### config.mk
export PLATFORM = ihp-sg13g2
export DESIGN_NAME = max_track_arbiter_flat
export DESIGN_NICKNAME = d
export VERILOG_FILES = /design/src/rtl/max_track_arbiter_if.sv /design/src/rtl/max_track_arbiter.sv /design/src/flat_wrapper.sv
export SDC_FILE = /design/constraint.sdc
export NUM_CORES = 1
export LEC_CHECK = 0
export BUFFER_PORTS_ARGS = -buffer_cell sg13g2_buf_2
export CORE_MARGIN = 30
export CORE_UTILIZATION = 25
export CTS_CLUSTER_DIAMETER = 40
export CTS_CLUSTER_SIZE = 6
export DETAILED_ROUTE_END_ITERATION = 10
export SLEW_MARGIN = 0
export SYNTH_ARGS = -nofsm -noshare
export SYNTH_HDL_FRONTEND = slang
export SYNTH_SLANG_ARGS = --single-unit
export TNS_END_PERCENT = 10
### constraint.sdc
create_clock -name clk -period 1.3 [get_ports clk]
set_input_delay 0.195 -clock clk [delete_from_list [all_inputs] [get_ports clk]]
set_output_delay 0.195 -clock clk [all_outputs]
set_load 0.05 [all_outputs]
### src/rtl/max_track_arbiter_if.sv
// Purpose: bundles the request/sample/clear inputs and grant/max outputs of max_track_arbiter.
// Latency: none; wires only.
// Backpressure: none; the requester holds req/val until it sees gnt.
// Ports: req[3:0], val[7:0] (2 bits per requester), clr[3:0] from the requesters;
//        gnt[3:0], busy, ch_max[7:0], glob_max[1:0], glob_id[1:0] back from the arbiter.
interface max_track_arbiter_if;
  logic [3:0] req;
  logic [7:0] val;
  logic [3:0] clr;
  logic [3:0] gnt;
  logic       busy;
  logic [7:0] ch_max;
  logic [1:0] glob_max;
  logic [1:0] glob_id;

  modport master (
    output req, val, clr,
    input  gnt, busy, ch_max, glob_max, glob_id
  );

  modport slave (
    input  req, val, clr,
    output gnt, busy, ch_max, glob_max, glob_id
  );
endinterface

### src/rtl/max_track_arbiter.sv
// Purpose: round-robin arbiter over 4 requesters that folds each granted 2-bit sample into a per-requester running max.
// Latency: req->gnt 1 edge, req->ch_max update 3 edges; one grant every 3 cycles; glob_max/glob_id combinational.
// Backpressure: requesters hold req/val until gnt; no grant is issued while busy (GRANT/COMMIT).
// Ports: clk, rst (sync, active-high); bus (slave modport): req, val, clr in; gnt, busy, ch_max, glob_max, glob_id out.
module max_track_arbiter (
  input  logic                clk,
  input  logic                rst,
  max_track_arbiter_if.slave  bus
);

  typedef enum logic [1:0] {
    IDLE   = 2'd0,
    GRANT  = 2'd1,
    COMMIT = 2'd2
  } state_t;

  state_t          state;
  state_t          state_nxt;
  logic [1:0]      ptr;
  logic [1:0]      winner;
  logic [1:0]      sample;
  logic [3:0]      gnt_q;
  logic [3:0][1:0] ch_q;

  logic [1:0]      pick;
  logic            pick_vld;
  logic [1:0]      idx;
  logic [1:0]      gmax;
  logic [1:0]      gid;

  // Round-robin pick: scan from ptr upward, wrapping 3 -> 0 through 2-bit overflow.
  always_comb begin
    pick     = 2'd0;
    pick_vld = 1'b0;
    idx      = 2'd0;
    for (int k = 0; k < 4; k++) begin
      idx = ptr + k[1:0];
      if (!pick_vld && bus.req[idx]) begin
        pick     = idx;
        pick_vld = 1'b1;
      end
    end
  end

  always_comb begin
    state_nxt = state;
    case (state)
      IDLE:    if (pick_vld) state_nxt = GRANT;
      GRANT:   state_nxt = COMMIT;
      COMMIT:  state_nxt = IDLE;
      default: state_nxt = IDLE;
    endcase
  end

  always_ff @(posedge clk) begin
    if (rst) state <= IDLE;
    else     state <= state_nxt;
  end

  always_ff @(posedge clk) begin
    if (rst) begin
      ptr    <= 2'd0;
      winner <= 2'd0;
      sample <= 2'd0;
      gnt_q  <= 4'd0;
      ch_q   <= '0;
    end else begin
      gnt_q <= 4'd0;
      case (state)
        IDLE: begin
          if (pick_vld) begin
            winner <= pick;
            gnt_q  <= 4'b0001 << pick;
          end
        end
        GRANT: sample <= bus.val[{winner, 1'b0} +: 2];
        COMMIT: begin
          ptr <= winner + 2'd1;
          if (sample > ch_q[winner]) ch_q[winner] <= sample;
        end
        default: ;
      endcase
      // Placed after the commit update so a same-edge clear takes precedence.
      for (int i = 0; i < 4; i++) begin
        if (bus.clr[i]) ch_q[i] <= 2'd0;
      end
    end
  end

  // Strict '>' keeps the lowest index on ties; all-zero yields max 0, id 0.
  always_comb begin
    gmax = ch_q[0];
    gid  = 2'd0;
    for (int i = 1; i < 4; i++) begin
      if (ch_q[i] > gmax) begin
        gmax = ch_q[i];
        gid  = i[1:0];
      end
    end
  end

  assign bus.gnt      = gnt_q;
  assign bus.busy     = (state != IDLE);
  assign bus.ch_max   = ch_q;
  assign bus.glob_max = gmax;
  assign bus.glob_id  = gid;

endmodule

### src/flat_wrapper.sv
// flat-port wrapper written by rule: the top's interface ports become plain ports
module max_track_arbiter_flat 
  (clk, rst, bus_req, bus_val, bus_clr, bus_gnt, bus_busy, bus_ch_max, bus_glob_max, bus_glob_id);
  max_track_arbiter_if bus_i ();
  input  logic clk;
  input  logic rst;
  input wire logic [$bits(bus_i.req)-1:0] bus_req;
  input wire logic [$bits(bus_i.val)-1:0] bus_val;
  input wire logic [$bits(bus_i.clr)-1:0] bus_clr;
  output wire logic [$bits(bus_i.gnt)-1:0] bus_gnt;
  output wire logic [$bits(bus_i.busy)-1:0] bus_busy;
  output wire logic [$bits(bus_i.ch_max)-1:0] bus_ch_max;
  output wire logic [$bits(bus_i.glob_max)-1:0] bus_glob_max;
  output wire logic [$bits(bus_i.glob_id)-1:0] bus_glob_id;
  assign bus_i.req = bus_req;
  assign bus_i.val = bus_val;
  assign bus_i.clr = bus_clr;
  assign bus_gnt = bus_i.gnt;
  assign bus_busy = bus_i.busy;
  assign bus_ch_max = bus_i.ch_max;
  assign bus_glob_max = bus_i.glob_max;
  assign bus_glob_id = bus_i.glob_id;
  max_track_arbiter u_core (.clk(clk), .rst(rst), .bus(bus_i));
endmodule
Word level (Yosys, flattened, before mapping)
Index checks and enable logic that the tools add are counted.

operators by class
  add/subtract/negate cells = 4
  multiply operators = 0
  div/mod/pow operators = 0
  $lt $le $gt $ge = 10
  equal/unequal tests = 3
  shift operators = 2
  multiplexer cells = 29
  bitwise logic cells = 2
  reduce and logical (&&, ||, !) cells = 16

operator list
  kind                 count
  $mux 2               12
  $lt 2x3->1 const B   5
  $mux 1               9
  $bmux 1 s2           4
  $bwmux 8             1
  $gt 2x2->1           4
  $reduce_or 2->1      4
  $shiftx 8x4->2       1
  $add 2x1->2 const B  2
  $add 2x2->2 const B  2
  $bmux 2 s2           1
  $demux 2 s2          1
  $logic_and 1x1->1    4
  $pmux 2 s2           1
  $reduce_and 2->1     2
  $shl 1x2->4 const A  1
  $logic_not 1->1      3
  $reduce_or 3->1      1
  $eq 2x1->1 const B   1
  $eq 2x2->1 const B   1
  $ge 2x1->1 const B   1
  $logic_not 2->1      1
  $ne 2x1->1 const B   1
  $not 1->1            2
  $reduce_bool 2->1    1

storage, ports and cells
  flip-flop bits (word level) = 20
  bits in latches = 0
  memory bits (writable) = 0
  memory bits (read-only) = 0
  input bits = 18
  output and inout port bits = 17
  logic and storage cells = 75
  memories = 0

Depth between registers and ports, before layout
Gate-level depths: netlist of the first run.

  word-level depth = 14
  depth in mapped cells = 6

Worst setup path after synthesis of the first run
No wires, ideal clock.

  kind = reg-to-output
  from = register u_core.ch_q (netlist bit u_core.bus.ch_max[3])
  to = output port bus_glob_id[0]
  arrival time = 1.240 ns
  required time = 1.105 ns
  path slack = -0.135 ns
  stages on the path, launching flop included = 6
  path buffers = 0
  cell sequence = dfrbpq_1 -> nand2b_1 -> a21o_1 -> a22oi_1 -> a221oi_1 -> nand3_1

between the ends
  word-level cells in the longest chain between the ends = 6

RTL lines
  element                           line                     source
  start: declaration                max_track_arbiter.sv:23  logic [3:0][1:0] ch_q;
  start signal: assignment          max_track_arbiter.sv:66  ch_q <= '0;
  start signal: indexed assignment  max_track_arbiter.sv:85  if (bus.clr[i]) ch_q[i] <= 2'd0;
  $gt 2x2->1                        max_track_arbiter.sv:95  if (ch_q[i] > gmax) begin
  $mux 2                            max_track_arbiter.sv:95
  $gt 2x2->1                        max_track_arbiter.sv:95
  $mux 2                            max_track_arbiter.sv:95
  $gt 2x2->1                        max_track_arbiter.sv:95
  $mux 2 (*)                        max_track_arbiter.sv:95
  end: declaration                  flat_wrapper.sv:14       output wire logic [$bits(bus_i.glob_id)-1:0] bus_glob_id;

Mark *: on every way between the ends. The rest lies on a longest branch, timed or not.

Worst setup path in the final report of the first run
Ends and elaborated chain as after synthesis.

==> results of run 1 <==
## layout make-up
| cell class | count | area (um^2) |
|---|---|---|
| flip-flops and latches | 20 | 989 |
| tie cells | 20 | 145 |
| multi-input cells | 123 | 1300 |
| fillers | 632 | 6170 |
| repair buffers | 48 | 430 |
| clock buffers | 8 | 94.3 |
| inverters | 7 | 38.1 |
## state kept, by name (all words and copies together) (netlist names)
signal	flops
u_core.state	2
u_core.bus.gnt	4
u_core.sample	2
u_core.winner	2
u_core.ptr	2
u_core.bus.ch_max	8
## kinds of logic (layout without fill, tap and decap cells)
kind of cell              after synthesis  after routing  synth area share [%]
buffers and inverters                  11             63                  3.67
muxes                                  14             14                  13.2
other                                   1             20                 0.306
and+or+nand+nor                        77             77                  28.0
xor gates and xnor gates                1              1                 0.612
AOI/OAI and AO/OA                      31             31                  12.8
DFF                                    20             20                  41.3
## per-layer routing
layer / vias to the layer above / wire [um] / part of all wire, % / global-route usage (%)
Metal4: 0 / 62 / 1.2 / 0
Metal1: 671 / - / - / -
Metal5: - / 0 / 0 / 0
Metal3: 13 / 2270 / 44 / 4.66
Metal2: 490 / 2880 / 55 / 7.13
## cells in the final DEF (no fill, tap or decap)
| cell type | instances |
|---|---|
| mux4_1 | 2 |
| dfrbpq_1 | 15 |
| and2_1 | 16 |
| or2_1 | 1 |
| nor2_1 | 19 |
| nor3_1 | 4 |
| mux2_1 | 1 |
| a21oi_1 | 13 |
| buf_8 | 1 |
| nand3b_1 | 2 |
| o21ai_1 | 11 |
| buf_4 | 6 |
| tiehi | 20 |
| nand2_1 | 11 |
| mux2_2 | 11 |
| buf_1 | 17 |
| buf_2 | 32 |
| nor2b_1 | 6 |
| dfrbpq_2 | 5 |
| nand3_1 | 5 |
| a221oi_1 | 2 |
| inv_1 | 7 |
| nor4_1 | 1 |
| nand2b_1 | 10 |
| a22oi_1 | 3 |
| xnor2_1 | 1 |
| a21o_1 | 2 |
| and4_1 | 2 |
## per-stage QoR
step           util [%]  setup slack (ns)  area [um^2]  TNS [ns]  cells
6_report           32.7           -0.0256         2990   -0.0278    226
5_1_grt            32.7            -0.146         2990    -0.267    226
4_1_cts            32.7           -0.0690         2990    -0.100    226
3_5_place_dp       31.2             0.105         2860         0    215
3_3_place_gp       31.2             0.113         2860         0    215
2_1_floorplan         -           -0.0224         2520   -0.0224    174
## timing repair
item	CTS	global route
endpoints found under the setup margin	2	2
setup buffers	3	0
resized for setup	3	0
pin swaps	2	1
## worst paths after layout
check                                     from                                 to  slack, ns  cells after the start
min                                        rst       u_core.state[0]$_SDFFE_PP0P_       0.22                      2
max          u_core.bus.ch_max[3]$_SDFFE_PP0P_                     bus_glob_id[0]      -0.03                      6
max reg2reg      u_core.winner[1]$_SDFFE_PP0P_  u_core.bus.ch_max[1]$_SDFFE_PP0P_       0.10                      5
min reg2reg         u_core.ptr[0]$_SDFFE_PP0P_         u_core.ptr[0]$_SDFFE_PP0P_       0.35                      2
## where the power goes
part	total, mW	internal [mW]	switching (mW)
logic	0.155	0.0689	0.0865
clock network	0.308	0.167	0.141
registers	0.880	0.864	0.0157
total	1.34	1.10	0.243
==> flow_metrics.env, run 1 <==
export IMPL_yosys_most_used_dff="dfrbpq_1"
export IMPL_core_um2=9160
export IMPL_num_io_pins=35
export IMPL_syn_area_per_cell_um2=15.3
export IMPL_tap_cells=0
export IMPL_synth_top_cell_area_share_pct=41.3
export IMPL_crit_chain="nand2b_1, a21o_1, a22oi_1, a221oi_1, nand3_1, buf_8"
export IMPL_path_clk_slew_ns=0.04
export IMPL_drtIter0Drc=34
export IMPL_cts_root_buffer="buf_4"
export IMPL_setup_violations=2
export IMPL_max_freq_mhz=754
export IMPL_drt_first_pass_iters=4
export IMPL_drv_fanout=0
export IMPL_diodes=0
export IMPL_drive_gt1_share_pct=24.3
export IMPL_maxSlewViolCount=0
export IMPL_synth_commonest_cells="dfrbpq_1, nor2_1, and2_1"
export IMPL_ir_drop_v=0.00369
export IMPL_antenna_found_initial=0
export IMPL_synth_most_common_cell="dfrbpq_1"
export IMPL_drv_cap=0
export IMPL_skew_ns=0.00608
export IMPL_rows=25
export IMPL_grt_overflow=0
export IMPL_area_delta_synth_final_pct=26.2
export IMPL_synth_area_um2=2370
export IMPL_cts_max_level=2
export IMPL_crit_required_ns=1.11
export IMPL_cp_slowest_cell="dfrbpq_2"
export IMPL_p_leak_nw=393
export IMPL_dieArea_um2=24800
export IMPL_drt_wl_total_mm=5.21
export IMPL_hold_path_class="input port to register"
export IMPL_initial_core_util_pct=25.9
export IMPL_clock_latency_ns=0.19
export IMPL_synth_ff_latch_count=20
export IMPL_cts_buffers=5
export IMPL_yosysWarnings=1
export IMPL_power_total_mw=1.34
export IMPL_drc=0
export IMPL_post_drt_wl_per_cell_um=23.0
export IMPL_hold_viol=0
export IMPL_worst_slew_pin_transition_ns=0.227
export IMPL_synth_cells=155
export IMPL_crit_fanout=6
export IMPL_grt_pass1_vias=1225
export IMPL_synth_cell_types=26
export IMPL_cts_buffer_depth=2
export IMPL_relSlewSlack_pct=90.9
export IMPL_grt_pass1_wl_mm=7.74
export IMPL_yosys_area_top_type="dfrbpq_1"
export IMPL_via_per_inst=5.19
export IMPL_crit_type="register to output pin"
export IMPL_cp_slowest_stage_delay_ns=0.21
export IMPL_ys_top_cells_by_area="dfrbpq_1, mux2_2, and2_1"
export IMPL_rsz0062_at_grt="true"
export IMPL_power_density_nw_per_um2=449
export IMPL_vias=1174
export IMPL_grt_max_degree=9
export IMPL_end_kind="output pin"
export IMPL_finalCriticalPeriod_ns=1.33
export IMPL_violations="negative setup slack"
export IMPL_ys_seq_area_share_pct=41.3
export IMPL_whs_ns=0.224
export IMPL_fp_dieW_um=157
export IMPL_fin_crit_sh_pct=102
export IMPL_port_buffer_count=34
export IMPL_place_congestion=0.506
export IMPL_clock_sinks=20
export IMPL_critPathLaunchType="register"
export IMPL_setup_ws_ns=-0.0256
export IMPL_dieHeight_um=157
export IMPL_arrival_ns=1.13
export IMPL_holdBufCountCts=0
export IMPL_nets=243
export IMPL_dp_hpwl_mm=4.31
export IMPL_cpLargestDelayFamily="compound AO/OA/AOI/OAI gates"
export IMPL_cts_tree="built"
export IMPL_status="finished with violations"
export IMPL_postRouteAntennaNets=0
export IMPL_grt_total_usage_pct=2.88
export IMPL_crit_buf_inv=1
No activity file was read; power rests on OpenSTA's default activity.
==> run 2: changes to the inputs <==
--- a/config.mk
+++ b/config.mk
@@ -11,6 +11,8 @@
 export CTS_CLUSTER_DIAMETER = 40
 export CTS_CLUSTER_SIZE = 6
 export DETAILED_ROUTE_END_ITERATION = 10
+export GPL_TIMING_DRIVEN = 0
+export SKIP_CTS_REPAIR_TIMING = 1
 export SLEW_MARGIN = 0
 export SYNTH_ARGS = -nofsm -noshare
 export SYNTH_HDL_FRONTEND = slang
==> run 2 against run 1 <==
Compared with the run above: the flow still finishes with violations (negative setup slack); sequential cell count unchanged; die area unchanged; critical path depth increased by 1; largest cell class unchanged.
==> flow_metrics.env, run 2 (same netlist as run 1, synthesis figures left out) <==
export IMPL_post_drt_wl_per_cell_um=23.4
export IMPL_diodes=0
export IMPL_layout_commonest_cell="buf_2"
export IMPL_cts_buffer_depth=2
export IMPL_metal4WireLength_um=31
export IMPL_cts_max_level=2
export IMPL_drt_first_pass_iters=4
export IMPL_core_um2=9160
export IMPL_placed_area_um2=2880
export IMPL_place_congestion=0.506
export IMPL_tap_cells=0
export IMPL_drive_gt1_share_pct=29.8
export IMPL_routedLengthmetal2_mm=2.97
export IMPL_arrival_ns=1.18
export IMPL_pre_cts_ws_ns=-0.179
export IMPL_dieHeight_um=157
export IMPL_maxSlewViolCount=0
export IMPL_clock_latency_ns=0.19
export IMPL_clock_sinks=20
export IMPL_cts_root_buffer="buf_4"
export IMPL_drv_fanout=0
export IMPL_crit_required_ns=1.11
export IMPL_status="finished with violations"
export IMPL_via_per_inst=5.16
export IMPL_relSlewSlack_pct=88.9
export IMPL_critPathLaunchType="register"
export IMPL_p_leak_nw=390
export IMPL_ir_drop_v=0.00258
export IMPL_dieArea_um2=24800
export IMPL_dr_wl_metal3_mm=2.33
export IMPL_setup_violations=4
export IMPL_path_clk_slew_ns=0.04
export IMPL_area_delta_synth_final_pct=32.4
export IMPL_nets=245
export IMPL_grt_overflow=0
export IMPL_power_total_mw=1.36
export IMPL_vias=1176
export IMPL_postRouteAntennaNets=0
export IMPL_drtIter0Drc=25
export IMPL_rows=25
export IMPL_hold_path_class="input port to register"
export IMPL_max_freq_mhz=727
export IMPL_hold_viol=0
export IMPL_crit_fanout=6
export IMPL_drv_cap=0
export IMPL_drc=0
export IMPL_skew_ns=0.00665
export IMPL_setup_ws_ns=-0.0747
export IMPL_final_cell_mix="buf_2, tiehi, nor2_1"
export IMPL_fp_dieW_um=157
export IMPL_power_density_nw_per_um2=434
export IMPL_dp_hpwl_mm=4.29
export IMPL_cts_buffers=5
export IMPL_grt_total_usage_pct=2.90
export IMPL_worst_slew_pin_transition_ns=0.279
export IMPL_grt_pass1_wl_mm=7.70
export IMPL_dp_cells=215
export IMPL_layoutNonFillerInstCount=228
export IMPL_whs_ns=0.234
export IMPL_grt_max_degree=9
export IMPL_fin_crit_sh_pct=106
export IMPL_drt_wl_total_mm=5.33
export IMPL_finalCriticalPeriod_ns=1.37
export IMPL_cts_tree="built"
export IMPL_violations="negative setup slack"
export IMPL_grt_pass1_vias=1205
export IMPL_rsz0062_at_grt="true"
export IMPL_largest_reg_flops=8
export IMPL_antenna_found_initial=0
export IMPL_crit_type="register to output pin"
export IMPL_stdcell_area_um2=3140
export IMPL_port_buffer_count=34
export IMPL_tns_ns=-0.125
export IMPL_end_kind="output pin"
export IMPL_num_io_pins=35
export IMPL_finalCoreUtilization_pct=34.3
export IMPL_initial_core_util_pct=25.9
run 2: worst max-delay path, cell delays in order (launching register included):
cell      delay [ns]
dfrbpq_2        0.19
buf_8           0.07
nand2b_1        0.06
a21o_1          0.12
a22oi_1         0.08
a221oi_1        0.19
nand3_1         0.14
buf_8           0.13
run 2: metal layers:
| layer | track usage (%) | vias up | share of wire (%) |
|---|---|---|---|
| Metal3 | 4.86 | 8 | 44 |
| Metal2 | 6.95 | 490 | 56 |
| Metal5 | 0 | - | 0 |
| Metal4 | 0 | 0 | 0.58 |
| Metal1 | - | 678 | - |
run 2: layout make-up:
type	count	area [um^2]
fill	617	6020
multi-input combinational	123	1320
sequential	20	991
timing repair buffer	47	512
tie	20	145
clock buffer	8	94.3
buffer	3	39.9
inverter	7	38.1
run 2: power by group:
group | internal (mW) | switching (mW)
Combinational | 0.0794 | 0.0901
Clock | 0.167 | 0.146
Sequential | 0.864 | 0.0151
run 2: worst paths after layout:
| check | startpoint | end | slack, ns | depth (start not counted) |
|---|---|---|---|---|
| max | u_core.bus.ch_max[3]$_SDFFE_PP0P_ | bus_glob_id[0] | -0.07 | 7 |
| min | rst | u_core.sample[0]$_SDFFE_PP0P_ | 0.23 | 3 |
| max reg2reg | u_core.winner[1]$_SDFFE_PP0P_ | u_core.bus.ch_max[7]$_SDFFE_PP0P_ | -0.01 | 8 |
| min reg2reg | u_core.ptr[0]$_SDFFE_PP0P_ | u_core.ptr[0]$_SDFFE_PP0P_ | 0.34 | 2 |
==> run 3: changes to the inputs <==
--- a/config.mk
+++ b/config.mk
@@ -5,6 +5,7 @@
 export SDC_FILE = /design/constraint.sdc
 export NUM_CORES = 1
 export LEC_CHECK = 0
+export ABC_AREA = 1
 export BUFFER_PORTS_ARGS = -buffer_cell sg13g2_buf_2
 export CORE_MARGIN = 30
 export CORE_UTILIZATION = 25
@@ -12,6 +13,7 @@
 export CTS_CLUSTER_SIZE = 6
 export DETAILED_ROUTE_END_ITERATION = 10
 export GPL_TIMING_DRIVEN = 0
+export SETUP_SLACK_MARGIN = 0.02
 export SKIP_CTS_REPAIR_TIMING = 1
 export SLEW_MARGIN = 0
 export SYNTH_ARGS = -nofsm -noshare
==> run 3 against run 2 <==
Compared with the run above: the run still ends with negative setup slack unresolved; maximum frequency rose by 4.1%; cell count rose by 17%; routed wire length rose by 2.5%; die area rose by 2.2%; clock power fell by 11%.
==> flow_metrics.env, run 3 <==
export IMPL_drtIter0Drc=28
export IMPL_dp_cells=251
export IMPL_rows=26
export IMPL_core_um2=9670
export IMPL_end_kind="output pin"
export IMPL_cts_buffers=5
export IMPL_antenna_found_initial=0
export IMPL_post_drt_wl_per_cell_um=20.4
export IMPL_cts_max_level=2
export IMPL_grt_pass1_vias=1318
export IMPL_setup_violations=4
export IMPL_path_clk_slew_ns=0.04
export IMPL_diodes=0
export IMPL_clock_sinks=20
export IMPL_grt_pass1_wl_mm=8.12
export IMPL_rsz0062_at_grt="true"
export IMPL_yosys_area_top_type="dfrbpq_1"
export IMPL_drt_first_pass_iters=4
export IMPL_rr_worst_depth=12
export IMPL_critPathLaunchType="register"
export IMPL_p_leak_nw=412
export IMPL_status="finished with violations"
export IMPL_synth_ff_latch_count=20
export IMPL_finalCoreUtilization_pct=32.5
export IMPL_postRouteAntennaNets=0
export IMPL_tap_cells=0
export IMPL_setup_ws_ns=-0.0207
export IMPL_skew_ns=0.00304
export IMPL_crit_type="register to output pin"
export IMPL_synth_area_um2=2450
export IMPL_fin_crit_sh_pct=102
export IMPL_cts_buffer_depth=2
export IMPL_synth_most_common_cell="nand2_1"
export IMPL_dieArea_um2=25300
export IMPL_relSlewSlack_pct=93.2
export IMPL_via_per_inst=4.85
export IMPL_whs_ns=0.190
export IMPL_cts_tree="built"
export IMPL_fp_dieW_um=159
export IMPL_ys_top_cells_by_area="dfrbpq_1, nand2_1, nor2_1"
export IMPL_hold_path_class="input port to register"
export IMPL_synth_cell_types=24
export IMPL_dieHeight_um=159
export IMPL_clock_latency_ns=0.19
export IMPL_area_delta_synth_final_pct=28.0
export IMPL_hold_viol=0
export IMPL_syn_area_per_cell_um2=12.5
export IMPL_arrival_ns=1.13
export IMPL_vias=1296
export IMPL_port_buffer_count=34
export IMPL_layout_commonest_cell="nand2_1"
export IMPL_num_io_pins=35
export IMPL_synth_top_cell_area_share_pct=39.9
export IMPL_hold_path_cell_count=4
export IMPL_maxSlewViolCount=0
export IMPL_ir_drop_v=0.00709
export IMPL_multi_input_area_um2=1250
export IMPL_worst_slew_pin_transition_ns=0.171
export IMPL_stdcell_area_um2=3140
export IMPL_drv_fanout=0
export IMPL_final_cell_mix="nand2_1, nor2_1, buf_2"
export IMPL_ys_seq_area_share_pct=39.9
export IMPL_yosysWarnings=1
export IMPL_yosys_most_used_dff="dfrbpq_1"
export IMPL_violations="negative setup slack"
export IMPL_crit_fanout=6
export IMPL_cts_root_buffer="buf_4"
export IMPL_synth_commonest_cells="nand2_1, nor2_1, inv_1"
export IMPL_place_congestion=0.499
export IMPL_grt_overflow=0
export IMPL_synth_cells=196
export IMPL_drv_cap=0
export IMPL_max_freq_mhz=757
export IMPL_grt_max_degree=9
export IMPL_layoutNonFillerInstCount=267
export IMPL_drt_wl_total_mm=5.46
export IMPL_fillers=704
export IMPL_nets=287
export IMPL_power_density_nw_per_um2=480
export IMPL_tns_ns=-0.0419
export IMPL_crit_required_ns=1.11
export IMPL_drive_gt1_share_pct=25.5
export IMPL_initial_core_util_pct=25.4
export IMPL_placed_area_um2=2920
export IMPL_grt_total_usage_pct=2.87
export IMPL_seqCellArea_um2=985
export IMPL_drc=0
export IMPL_finalCriticalPeriod_ns=1.32
export IMPL_largest_reg_flops=8
export IMPL_dp_hpwl_mm=4.43
## run 3: cell count changes after synthesis, moves of 5 or more
cell,before,now
nand2_1,11,43
nor2_1,19,38
and2_1,16,0
inv_1,7,22
mux2_2,11,0
nand3_1,5,16
nand2b_1,10,3
a21oi_1,13,8
inv_2,0,5
nand2_2,0,5
nor2_2,0,5
## run 3: cells by family (layout without fill, tap and decap cells)
kind of cell	after synthesis	in the layout	share of synthesized area [%]
simple gates	117	117	38.3
flops	20	20	39.9
compound gates	27	27	11.2
other cells	1	20	0.296
xor+xnor	2	2	1.18
buf+inv	29	81	9.16
## run 3: per-layer routing
metal	wire length, um	vias up	GRT usage (%)	part of all wire (%)
Metal5	0	-	0	0
Metal4	36	0	0	0.66
Metal3	2370	7	4.66	43
Metal2	3050	532	7.08	56
Metal1	-	757	-	-
## run 3: worst paths after layout
path,start,to,slack [ns]
worst min-delay path,bus_clr[3],u_core.bus.ch_max[7]$_SDFFE_PP0P_,0.19
worst max-delay path,u_core.bus.ch_max[3]$_SDFFE_PP0P_,bus_glob_max[0],-0.02
worst max register to register,u_core.winner[0]$_SDFFE_PP0P_,u_core.bus.ch_max[3]$_SDFFE_PP0P_,0
worst min register to register,u_core.state[1]$_SDFFE_PP0P_,u_core.state[1]$_SDFFE_PP0P_,0.29
## run 3: cell type report
type	instances	area share [%]
repair buffers	47	14.6
tie cells	20	4.62
inverters	27	5.02
flip-flops and latches	20	31.4
multi-input cells	146	39.9
clock buffers	5	2.31
plain buffers	2	2.19
## run 3: worst max-delay path: stages, from the launching register on
cell and delay [ns]:
dfrbpq_2 0.21, nor2_1 0.10, inv_1 0.09, a21oi_1 0.10, nand2b_1 0.10, buf_1 0.07, buf_1 0.06, nand2_1 0.04
nand2_1 0.04, buf_4 0.13
## run 3: power by group
part           switching (mW)  internal [mW]  total, mW
combinational           0.187          0.123      0.310
clock                   0.139          0.141      0.281
sequential             0.0281          0.888      0.916
## run 3: metrics by stage
step	power, mW	worst slack [ns]
6_report	1.51	-0.0207
3_3_place_gp	1.21	0.106
5_1_grt	1.58	-0.122
3_5_place_dp	1.22	-0.0925
2_1_floorplan	1.13	0.0331
4_1_cts	1.50	-0.131
